===== src/rtl/dbus_arb_pkg.sv =====
// Shared types and defaults for the two-master data bus arbiter.
package dbus_arb_pkg;

    typedef enum logic {ARB = 1'b0, LOCK = 1'b1} arb_state_t;

    typedef enum logic {SRC_IO = 1'b0, SRC_MEM = 1'b1} rd_src_t;

    localparam logic [15:0] MEMADDRBASE_DEFAULT = 16'h2000;

    // Addresses at or above the base belong to memory, everything below is io
    function automatic logic is_mem_addr(input logic [15:0] addr, input logic [15:0] base);
        return addr >= base;
    endfunction

endpackage


===== src/rtl/dbus_decode.sv =====
// Address decode for the shared bus: splits write strobes between memory
// and io, and remembers which side a granted read went to so the returned
// data can be steered one cycle later.
module dbus_decode
    import dbus_arb_pkg::*;
#(
    parameter logic [15:0] MEMADDRBASE = MEMADDRBASE_DEFAULT
) (
    input  logic        clk,
    input  logic        reset,
    input  logic        gnt,
    input  logic [1:0]  we,
    input  logic [15:0] addr,
    output logic [1:0]  mem_dwrite_en,
    output logic [1:0]  io_dwrite_en,
    output rd_src_t     rd_src
);

    logic sel_mem;

    // Strobes only reach a target when an access is actually granted this cycle
    always_comb begin
        sel_mem       = is_mem_addr(addr, MEMADDRBASE);
        mem_dwrite_en = (gnt && sel_mem)  ? we : 2'b00;
        io_dwrite_en  = (gnt && !sel_mem) ? we : 2'b00;
    end

    // Capture the read source on every granted read; it selects rdata next cycle
    always_ff @(posedge clk) begin
        if (!reset) begin
            rd_src <= SRC_IO;
        end else if (gnt && (we == 2'b00)) begin
            rd_src <= sel_mem ? SRC_MEM : SRC_IO;
        end
    end

endmodule


===== src/rtl/dbus_arbiter.sv =====
// Two-master data bus arbiter: m0 (CPU) has priority, m1 (DMA) may lock the
// bus for bounded bursts. Optional feature macro: DBUS_ARB_STARVE_EN gives
// m1 one forced grant after MAXWAIT denied cycles.
module dbus_arbiter
    import dbus_arb_pkg::*;
#(
    parameter logic [15:0] MEMADDRBASE = MEMADDRBASE_DEFAULT,
    parameter int          MAXWAIT     = 8,
    parameter int          LOCKMAX     = 16
) (
    input  logic        clk,
    input  logic        reset,
    input  logic        m0_req,
    input  logic [1:0]  m0_we,
    input  logic [15:0] m0_addr,
    input  logic [15:0] m0_wdata,
    output logic        m0_gnt,
    output logic        m0_rvalid,
    output logic [15:0] m0_rdata,
    input  logic        m1_req,
    input  logic [1:0]  m1_we,
    input  logic [15:0] m1_addr,
    input  logic [15:0] m1_wdata,
    input  logic        m1_lock,
    output logic        m1_gnt,
    output logic        m1_rvalid,
    output logic [15:0] m1_rdata,
    output logic [15:0] dread_addr,
    output logic [15:0] dwrite_addr,
    output logic [15:0] dwrite_data,
    output logic [1:0]  mem_dwrite_en,
    output logic [1:0]  io_dwrite_en,
    input  logic [15:0] mem_dread_data,
    input  logic [15:0] io_dread_data
);

    localparam int             LCW       = $clog2(LOCKMAX + 1);
    localparam logic [LCW-1:0] LOCK_LAST = LCW'(LOCKMAX - 1);
    localparam logic [LCW-1:0] LOCK_FULL = LCW'(LOCKMAX);

    arb_state_t     state;
    logic [LCW-1:0] lock_cnt;
    logic           lock_expired;
    logic           starve;
    logic           cap_hit;
    logic           any_gnt;
    logic [1:0]     sel_we;
    logic [15:0]    sel_addr;
    logic [15:0]    sel_wdata;
    logic [15:0]    last_addr;
    logic [15:0]    rd_data;
    rd_src_t        rd_src;

`ifdef DBUS_ARB_STARVE_EN
    localparam int             WCW      = $clog2(MAXWAIT + 1);
    localparam logic [WCW-1:0] WAIT_MAX = WCW'(MAXWAIT);

    logic [WCW-1:0] wait_cnt;

    // Count consecutive denied m1 cycles, saturating at the starvation limit
    always_ff @(posedge clk) begin
        if (!reset) begin
            wait_cnt <= '0;
        end else if (!m1_req || m1_gnt) begin
            wait_cnt <= '0;
        end else if (wait_cnt != WAIT_MAX) begin
            wait_cnt <= wait_cnt + WCW'(1);
        end
    end

    assign starve = (wait_cnt == WAIT_MAX);
`else
    assign starve = 1'b0;
`endif

    // Grant decision; nothing is granted while reset is held low
    always_comb begin
        m0_gnt = 1'b0;
        m1_gnt = 1'b0;
        if (reset) begin
            if (state == LOCK) begin
                m1_gnt = m1_req;
            end else if (lock_expired) begin
                m0_gnt = m0_req;
                m1_gnt = !m0_req && m1_req;
            end else if (starve && m1_req) begin
                m1_gnt = 1'b1;
            end else begin
                m0_gnt = m0_req;
                m1_gnt = !m0_req && m1_req;
            end
        end
    end

    // The granted master drives the shared bus; addresses hold when idle
    always_comb begin
        any_gnt     = m0_gnt || m1_gnt;
        sel_we      = m1_gnt ? m1_we    : m0_we;
        sel_addr    = m1_gnt ? m1_addr  : m0_addr;
        sel_wdata   = m1_gnt ? m1_wdata : m0_wdata;
        dread_addr  = any_gnt ? sel_addr : last_addr;
        dwrite_addr = any_gnt ? sel_addr : last_addr;
        dwrite_data = any_gnt ? sel_wdata : 16'h0000;
        cap_hit     = m1_gnt && (lock_cnt == LOCK_LAST);
    end

    // Arbitration FSM: ARB picks a master, LOCK keeps m1 for a bounded burst
    always_ff @(posedge clk) begin
        if (!reset) begin
            state        <= ARB;
            lock_cnt     <= '0;
            lock_expired <= 1'b0;
        end else begin
            case (state)
                ARB: begin
                    lock_expired <= 1'b0;
                    if (m1_gnt && m1_lock && !lock_expired) begin
                        lock_cnt <= LCW'(1);
                        if (LOCKMAX > 1) begin
                            state <= LOCK;
                        end else begin
                            lock_expired <= 1'b1;
                        end
                    end
                end
                LOCK: begin
                    if (m1_gnt && (lock_cnt != LOCK_FULL)) begin
                        lock_cnt <= lock_cnt + LCW'(1);
                    end
                    if (cap_hit) begin
                        state        <= ARB;
                        lock_expired <= 1'b1;
                    end else if (!m1_req || !m1_lock) begin
                        state <= ARB;
                    end
                end
            endcase
        end
    end

    // Track which master owns the read in flight and the last bus address
    always_ff @(posedge clk) begin
        if (!reset) begin
            m0_rvalid <= 1'b0;
            m1_rvalid <= 1'b0;
            last_addr <= 16'h0000;
        end else begin
            m0_rvalid <= m0_gnt && (m0_we == 2'b00);
            m1_rvalid <= m1_gnt && (m1_we == 2'b00);
            if (any_gnt) begin
                last_addr <= sel_addr;
            end
        end
    end

    // Steer returned read data to the owner; zero when no read is returning
    always_comb begin
        rd_data  = (rd_src == SRC_MEM) ? mem_dread_data : io_dread_data;
        m0_rdata = m0_rvalid ? rd_data : 16'h0000;
        m1_rdata = m1_rvalid ? rd_data : 16'h0000;
    end

    dbus_decode #(
        .MEMADDRBASE(MEMADDRBASE)
    ) u_decode (
        .clk          (clk),
        .reset        (reset),
        .gnt          (any_gnt),
        .we           (sel_we),
        .addr         (sel_addr),
        .mem_dwrite_en(mem_dwrite_en),
        .io_dwrite_en (io_dwrite_en),
        .rd_src       (rd_src)
    );

endmodule


===== config.mk =====
export PLATFORM = asap7
export DESIGN_NAME = dbus_arbiter
export DESIGN_NICKNAME = d
export VERILOG_FILES = /design/src/rtl/dbus_arb_pkg.sv /design/src/rtl/dbus_decode.sv /design/src/rtl/dbus_arbiter.sv
export SDC_FILE = /design/constraint.sdc
export NUM_CORES = 1
export LEC_CHECK = 0
export BUFFER_PORTS_ARGS = -buffer_cell BUFx2_ASAP7_75t_R
export CAP_MARGIN = 0
export CORE_ASPECT_RATIO = 0.9
export CORE_MARGIN = 1
export CORE_UTILIZATION = 49
export CORNER = WC
export CTS_CLUSTER_DIAMETER = 8
export CTS_CLUSTER_SIZE = 8
export DETAILED_ROUTE_END_ITERATION = 10
export HOLD_SLACK_MARGIN = 2.0
export PLACE_DENSITY = 0.88
export SLEW_MARGIN = 30
export SYNTH_ARGS = -nofsm -noshare
export SYNTH_HDL_FRONTEND = slang
export SYNTH_SLANG_ARGS = --single-unit

===== constraint.sdc =====
# times in ps, capacitances in fF
create_clock -name clk -period 710 [get_ports clk]
set_input_delay 71 -clock clk [delete_from_list [all_inputs] [get_ports clk]]
set_output_delay 71 -clock clk [all_outputs]
set_load 5 [all_outputs]

==> results.py, run 1 <==
metrics = {
    "hold_path": {
        "hold_path_class": "in2reg",
        "hold_start": "m1_we[0]",
    },
    "sta": {
        "final-hold-violation-count": 0,
        "grt_setup_unrepaired": "false",
        "fmax_ghz": 1.62,
        "worst_hold_slack_ps": 31.1,
        "tightest_slew_ps": 205,
        "skew_ps": 12.1,
        "slew_headroom": 0.360,
        "fin_ws_ps": 91.9,
        "fin_crit_sh": 0.871,
        "min_period_ps": 618,
        "setup_viol": 0,
        "slew_violations": 0,
        "tns_ps": 0,
    },
    "floorplanning": {
        "die_w_um": 11.5,
        "core_sq_um": 79.1,
        "num_rows": 31,
        "initial_core_util": 0.505,
        "ios": 193,
        "dieArea_sq_um": 122,
        "die_h_um": 10.6,
    },
    "power": {
        "power_density_nw_per_um2": 2190,
        "leakagePower_nw": 680,
        "switchingPower_mw": 0.0448,
        "p_int_mw": 0.0694,
        "vdd_drop_max_mv": 0.692,
        "p_clk_frac": 0.139,
        "seqPwrFrac": 0.333,
        "comb_power_share": 0.528,
        "swShare": 0.390,
    },
    "routing": {
        "drc": 0,
        "route.vias.total": 3777,
        "first_iter_violations": 73,
        "m3_length_um": 487,
        "dr_wl_m4_um": 102,
        "routed_wl_mm": 1.06,
        "wl_per_cell_um": 1.80,
        "vias_per_cell": 6.43,
        "ant_nets": 0,
        "wl_m2_um": 364,
        "first_pass_iters": 3,
    },
    "critical_path": {
        "slowest_delay_ps": 145,
        "crit_path_cell_trace": "NAND2x2 -> NAND2x2 -> AO21x1 -> AND2x2 -> BUFx2",
        "path_max_fanout": 36,
        "critPathMostFrequentCell": "NAND2x2",
        "crit_required_ps": 639,
        "slowest_stage": "DFFHQNx1",
        "startpoint_type": "flip-flop",
        "reg2reg_from": "state",
        "crit_arrival_ps": 547,
        "path_class": "reg2out",
        "endpoint_kind": "output pin",
        "critPathLaunch": "state",
    },
    "yosys": {
        "synth_top_area_cell": "DFFHQNx1",
        "syn-num-nets": 478,
        "synth_simple_gate_area_frac": 0.346,
        "synth_seq_cells": 26,
        "synth_cell_types": 29,
        "synth-compound-area-share": 0.310,
        "synth_top_area_frac": 0.190,
        "syn-cell-area_sq_um": 40.0,
        "synth_xor_xnor_area_share": 0.00401,
        "syn_inst": 373,
        "synth.area.top_cells": "DFFHQNx1, OA21x2, AO21x1",
        "yosys_warnings": 1,
        "synth.avg_cell_area_sq_um": 0.107,
        "synth-adder-area-share": 0,
        "synth_seq_area_share": 0.190,
        "synth_comb_area_leader": "simple AND/OR/NAND/NOR gates",
    },
    "cells_and_area": {
        "drive_gt1_frac": 0.585,
        "nNetsFinal": 631,
        "final_core_util": 0.663,
        "layout_common_cells": "BUFx2, INVx1, AO21x1",
        "antenna_cells": 0,
        "final_area_sq_um": 52.4,
        "mostFrequentLayoutCell": "BUFx2",
        "syn2layout_area_growth_pct": 31.2,
    },
    "placed_design": {
        "preCtsSetupSlack_ps": 172,
        "placed_area_sq_um": 52.1,
        "port_buffers": 192,
        "dp_hpwl_um": 881,
        "gp_congestion": 0.548,
    },
    "cts": {
        "cts_hold_buffers": 0,
        "ctsResizeCount": 0,
        "cts_tree": "built",
        "clock_path_buffers": 2,
        "clk_latency_ps": 79,
        "postCtsSetupBuffers": 0,
        "cts_root_buf": "BUFx2",
        "clock-sinks": 26,
        "cts-htree-levels": 1,
        "clk_pin_slew_ps": 76,
        "cts-buffers-inserted": 3,
    },
    "run": {
        "cap_violations": 0,
    },
    "global_routing": {
        "grt_max_degree": 39,
        "grt_pass1_vias": 3675,
        "track_usage": 0.102,
        "grt_pass1_wl_mm": 1.64,
        "gr-total-overflow": 0,
    },
    "outcome": {
        "status": "complete, no violations",
    },
}
-- routing by layer --
metal	GRT usage	vias up	part of all wire
M3	0.204	299	0.46
M1	-	1515	-
M2	0.208	1843	0.34
M5	0.0523	0	0.097
M7	0	-	0
M6	0	0	0
M4	0.0326	120	0.097
-- worst max-delay path: cells and delay by family, from the launching register on --
family / cells / cell delay (ps)
compound gates: 1 / 49
buf+inv: 1 / 41
flops: 1 / 145
simple gates: 3 / 227
-- kinds of logic (layout without fill, tap and decap cells) --
group | after synthesis | in the layout
DFF | 26 | 26
buffers and inverters | 93 | 245
and+or+nand+nor | 148 | 148
AOI/OAI and AO/OA | 105 | 105
xor gates and xnor gates | 1 | 1
-- final timing paths --
path	cells past startpoint	slack [ps]	to
max	5	92	dwrite_data[12]
min	3	31	m1_rvalid
min reg2reg	1	108	lock_cnt[0]
max reg2reg	5	241	lock_expired
-- cell usage after synthesis --
cell type  count
BUFx6f         4
OR3x1          3
BUFx12f        1
OA211x2        2
OA21x2        37
AO32x1         1
INVx1         44
AND5x1         1
OA31x2        16
BUFx2         43
DFFHQNx1      26
AOI211x1       2
XOR2x2         1
AND2x2        36
AND4x1         2
NOR2x1        36
NAND2x2        3
OAI21x1        2
OR4x1          2
BUFx3          1
AND3x1        36
NOR3x1         1
AO33x2         1
AND2x4         9
NAND2x1       18
AOI21x1        3
AO21x1        40
OR5x1          1
AOI221x1       1
-- per-stage QoR --
step	power, mW	instances
floorplan	0.0861	373
global placement	0.0998	583
detailed placement	0.100	583
CTS	0.115	587
global route	0.119	587
finish	0.115	587
-- registers in the layout, indices dropped and copies added (netlist names) --
name,count
last_addr,16
lock_cnt,5
lock_expired,1
m0_rvalid,1
m1_rvalid,1
state,1
u_decode.rd_src,1
-- layout make-up --
class	instances	area, sq um
clock buffers	4	0.335
fillers	455	26.7
flip-flops and latches	26	7.61
repair buffers	197	14.4
multi-input cells	254	26.4
inverters	44	1.92
well taps	62	1.81
-- power by group through the flow --
stage / Combinational [mW] / Sequential (mW) / Clock, mW
finish: 0.0607 / 0.0383 / 0.0159
global route: 0.0631 / 0.0385 / 0.0172
CTS: 0.0610 / 0.0382 / 0.0162
detailed placement: 0.0609 / 0.0396 / 0
global placement: 0.0602 / 0.0395 / 0
floorplan: 0.0480 / 0.0382 / 0
No activity file was read; power rests on OpenSTA's default activity.
==> inputs of run 2 (changes only) <==
CTS_CLUSTER_SIZE = default   (was 8)
RECOVER_POWER = 50   (was default)
==> run 2 against run 1 <==
Against the previous run: the run now ends with slew limit unresolved; register-to-register slack is essentially flat; sequential cell count is the same; clock-buffer cell count is the same; sequential share of layout area is essentially flat; non-clock buffer count is the same; die area is the same; cell count is the same; setup slack is the same; maximum frequency is the same; clock power is essentially flat; first-iteration DRC count is the same; hold slack is essentially flat; largest power group unchanged.
==> results.py, run 2 (synthesis results as in run 1) <==
metrics = {
    "sta": {
        "slew_headroom": -0.290,
        "fin_crit_sh": 0.871,
        "fmax_ghz": 1.62,
        "tns_ps": 0,
        "skew_ps": 12.1,
        "worst_hold_slack_ps": 31.1,
        "min_period_ps": 618,
        "final-hold-violation-count": 0,
        "tightest_slew_ps": 413,
        "slew_violations": 34,
        "grt_setup_unrepaired": "false",
        "setup_viol": 0,
    },
    "critical_path": {
        "crit_family": "simple AND/OR/NAND/NOR gates",
        "crit_path_cell_trace": "NAND2x2 -> NAND2x2 -> AO21x1 -> AND2x2 -> BUFx2",
        "path_class": "reg2out",
        "endpoint_kind": "output pin",
        "critPathMostFrequentCell": "NAND2x2",
        "crit_buf_inv": 1,
        "crit_arrival_ps": 547,
        "crit_required_ps": 639,
        "slowest_stage": "DFFHQNx1",
        "path_max_fanout": 36,
        "startpoint_type": "flip-flop",
        "slowest_delay_ps": 145,
    },
    "cells_and_area": {
        "final_core_util": 0.663,
        "mostFrequentLayoutCell": "BUFx2",
        "layout_common_cells": "BUFx2, INVx1, AO21x1",
        "nNetsFinal": 631,
        "top_register": "last_addr",
        "syn2layout_area_growth_pct": 31.1,
        "largest_reg_flops": 16,
        "largestRegisters": "last_addr: 16 flops, lock_cnt: 5 flops",
        "antenna_cells": 0,
        "drive_gt1_frac": 0.583,
    },
    "floorplanning": {
        "core_sq_um": 79.1,
        "num_rows": 31,
        "die_h_um": 10.6,
        "ios": 193,
        "dieArea_sq_um": 122,
        "die_w_um": 11.5,
        "initial_core_util": 0.505,
    },
    "cts": {
        "ctsResizeCount": 0,
        "clock_path_buffers": 2,
        "cts_tree": "built",
        "postCtsSetupBuffers": 0,
        "clock-sinks": 26,
        "clk_latency_ps": 79,
        "cts-htree-levels": 1,
        "cts_root_buf": "BUFx2",
        "cts-buffers-inserted": 3,
        "cts_hold_buffers": 0,
        "clk_pin_slew_ps": 76,
    },
    "global_routing": {
        "grt_pass1_vias": 3675,
        "gr-total-overflow": 0,
        "track_usage": 0.102,
        "grt_pass1_wl_mm": 1.64,
        "grt_max_degree": 39,
    },
    "routing": {
        "wl_m2_um": 364,
        "ant_nets": 0,
        "route.vias.total": 3777,
        "m3_length_um": 487,
        "first_pass_iters": 3,
        "routed_wl_mm": 1.06,
        "vias_per_cell": 6.43,
        "dr_wl_m4_um": 102,
        "first_iter_violations": 73,
        "drc": 0,
        "wl_per_cell_um": 1.80,
    },
    "outcome": {
        "violations": "slew limit",
        "status": "finished with violations",
    },
    "power": {
        "power_density_nw_per_um2": 2190,
        "leakagePower_nw": 679,
        "vdd_drop_max_mv": 0.692,
    },
    "hold_path": {
        "hold_path_class": "in2reg",
    },
    "placed_design": {
        "dp_hpwl_um": 881,
        "port_buffers": 192,
        "gp_congestion": 0.548,
    },
    "run": {
        "cap_violations": 0,
    },
}
run 2: cell count changes in the layout (fill, tap and decap cells not counted):
cell | before | now
DFFHQNx1 | 25 | 26
DFFHQNx3 | 1 | 0
run 2: area by class of cell:
cell class	count	area [sq um]
Timing Repair Buffer	197	14.4
Clock buffer	4	0.335
Fill cell	455	26.7
Sequential cell	26	7.58
Multi-Input combinational cell	254	26.4
Inverter	44	1.92
Tap cell	62	1.81
run 2: routing by layer:
| layer | vias up | GRT usage | share of wire |
|---|---|---|---|
| M7 | - | 0 | 0 |
| M6 | 0 | 0 | 0 |
| M5 | 0 | 0.0523 | 0.097 |
| M4 | 120 | 0.0326 | 0.097 |
| M3 | 299 | 0.204 | 0.46 |
| M2 | 1843 | 0.208 | 0.34 |
| M1 | 1515 | - | - |
run 2: final timing paths:
path | startpoint | to | slack, ps | cells past startpoint
setup / recovery | state | dwrite_data[12] | 92 | 5
hold / removal | m1_we[0] | m1_rvalid | 31 | 3
hold reg to reg | lock_cnt[0] | lock_cnt[0] | 108 | 1
setup reg to reg | state | lock_expired | 241 | 5
run 2: worst reg2reg max path, stage delays in order, from the launching register on:
cell      delay [ps]
DFFHQNx1         145
NAND2x2          129
NAND2x2           73
INVx1             40
AO21x1            34
AND3x1            37
run 2: stage by stage:
step	area (sq um)	std cells	power, mW	setup slack (ps)
finish	52.4	587	0.115	91.9
global route	52.4	587	0.119	69.0
CTS	52.4	587	0.115	95.5
detailed placement	52.1	583	0.100	172
global placement	52.1	583	0.0998	183
floorplan	40.0	373	0.0861	261
run 2: power breakdown:
| part | total, mW | switching, mW | internal, mW |
|---|---|---|---|
| clock | 0.0159 | 0.0105 | 0.00542 |
| combinational | 0.0609 | 0.0325 | 0.0278 |
| sequential | 0.0382 | 0.00182 | 0.0363 |
==> inputs of run 3 (changes only) <==
clock period = 768 ps   (was 710 ps; I/O delays follow)
==> run 3 against run 2 <==
Against the previous run: the flow still finishes with violations (slew limit); setup slack gained 23 ps; cell count grew 0.17%; power shrank 8.5%; critical path type unchanged; largest cell class unchanged.
==> results.py, run 3 (synthesis results as in run 1) <==
metrics = {
    "global_routing": {
        "grt_max_degree": 39,
        "gr-total-overflow": 0,
        "track_usage": 0.105,
        "grt_pass1_vias": 3694,
        "grt_pass1_wl_mm": 1.69,
    },
    "cells_and_area": {
        "mostFrequentLayoutCell": "BUFx2",
        "drive_gt1_frac": 0.582,
        "largest_reg_flops": 16,
        "top_register": "last_addr",
        "antenna_cells": 0,
        "largestRegisters": "last_addr: 16 flops, lock_cnt: 5 flops",
        "layout_common_cells": "BUFx2, INVx1, AO21x1",
        "syn2layout_area_growth_pct": 31.1,
        "nNetsFinal": 632,
    },
    "critical_path": {
        "startpoint_type": "flip-flop",
        "path_max_fanout": 36,
        "crit_arrival_ps": 577,
        "crit_required_ps": 691,
        "endpoint_kind": "output pin",
        "path_class": "reg2out",
    },
    "cts": {
        "postCtsSetupBuffers": 0,
        "cts_hold_buffers": 0,
        "clk_latency_ps": 77,
        "cts_tree": "built",
        "cts-htree-levels": 1,
        "ctsResizeCount": 0,
        "cts_root_buf": "BUFx2",
        "clock-sinks": 26,
        "clock_path_buffers": 2,
        "cts-buffers-inserted": 3,
        "clk_pin_slew_ps": 70,
    },
    "placed_design": {
        "dp_hpwl_um": 892,
        "gp_congestion": 0.555,
        "port_buffers": 192,
    },
    "sta": {
        "min_period_ps": 653,
        "fin_crit_sh": 0.851,
        "slew_violations": 34,
        "grt_setup_unrepaired": "false",
        "fmax_ghz": 1.53,
        "skew_ps": 10.1,
        "final-hold-violation-count": 0,
        "tns_ps": 0,
        "slew_headroom": -0.301,
        "tightest_slew_ps": 416,
        "setup_viol": 0,
    },
    "routing": {
        "wl_m2_um": 360,
        "first_iter_violations": 73,
        "vias_per_cell": 6.39,
        "ant_nets": 0,
        "route.vias.total": 3757,
        "routed_wl_mm": 1.08,
        "first_pass_iters": 2,
        "wl_per_cell_um": 1.83,
        "dr_wl_m4_um": 114,
        "drc": 0,
        "m3_length_um": 499,
    },
    "power": {
        "vdd_drop_max_mv": 0.672,
        "power_density_nw_per_um2": 2010,
        "leakagePower_nw": 679,
        "design_power_total_mw": 0.105,
    },
    "floorplanning": {
        "ios": 193,
        "initial_core_util": 0.505,
        "dieArea_sq_um": 122,
        "num_rows": 31,
        "core_sq_um": 79.1,
        "die_w_um": 11.5,
        "die_h_um": 10.6,
    },
    "run": {
        "cap_violations": 0,
    },
    "outcome": {
        "status": "finished with violations",
        "violations": "slew limit",
    },
    "hold_path": {
        "hold_path_class": "in2reg",
    },
}
-- run 3: cell types whose count changed in the layout (fill, tap and decap cells not counted) --
cell,before,now
NAND2x2,3,2
BUFx3,0,1
NAND2x1,18,19
BUFx4f,1,0
BUFx2,200,201
-- run 3: routing by layer --
| metal | up-vias | share of wire | GRT usage |
|---|---|---|---|
| M1 | 1517 | - | - |
| M3 | 285 | 0.46 | 0.211 |
| M5 | 0 | 0.094 | 0.0554 |
| M6 | 0 | 0 | 0 |
| M7 | - | 0 | 0 |
| M2 | 1837 | 0.33 | 0.214 |
| M4 | 118 | 0.11 | 0.0326 |
-- run 3: worst max-delay path, cell delays in order, from the launching register on --
cell and delay [ps]:
DFFHQNx1 142, NAND2x2 125, NAND2x1 101, AO21x1 55
AND2x2 31, BUFx2 41
-- run 3: per-stage QoR --
step / std cells / hold WS (ps) / util / cell area (sq um) / worst slack [ps]
floorplan: 373 / 98.7 / - / 40.0 / 313
global placement: 582 / 107 / 0.658 / 52.0 / 204
detailed placement: 582 / 110 / 0.658 / 52.0 / 192
CTS: 586 / 38.9 / 0.661 / 52.3 / 92.5
global route: 588 / 36.8 / 0.662 / 52.4 / 89.7
finish: 588 / 40.7 / 0.662 / 52.4 / 115
-- run 3: worst paths after layout --
path,start,endpoint,slack (ps),cells past startpoint
worst max-delay path,state,dwrite_data[3],115,5
worst min-delay path,reset,lock_expired,41,2
worst max register to register,state,lock_expired,263,5
worst min register to register,lock_cnt[0],lock_cnt[0],110,1
-- run 3: power by group --
group	total (mW)	switching (mW)	leakage (nW)	internal [mW]
sequential	0.0353	0.00169	70.5	0.0335
combinational	0.0566	0.0302	605	0.0258
clock	0.0134	0.00922	3.77	0.00415
-- run 3: area by class of cell --
| class | instances | area (sq um) |
|---|---|---|
| fill | 452 | 26.7 |
| multi-input combinational | 254 | 26.3 |
| timing repair buffer | 198 | 14.4 |
| sequential | 26 | 7.58 |
| inverter | 44 | 1.92 |
| tap | 62 | 1.81 |
| clock buffer | 4 | 0.292 |
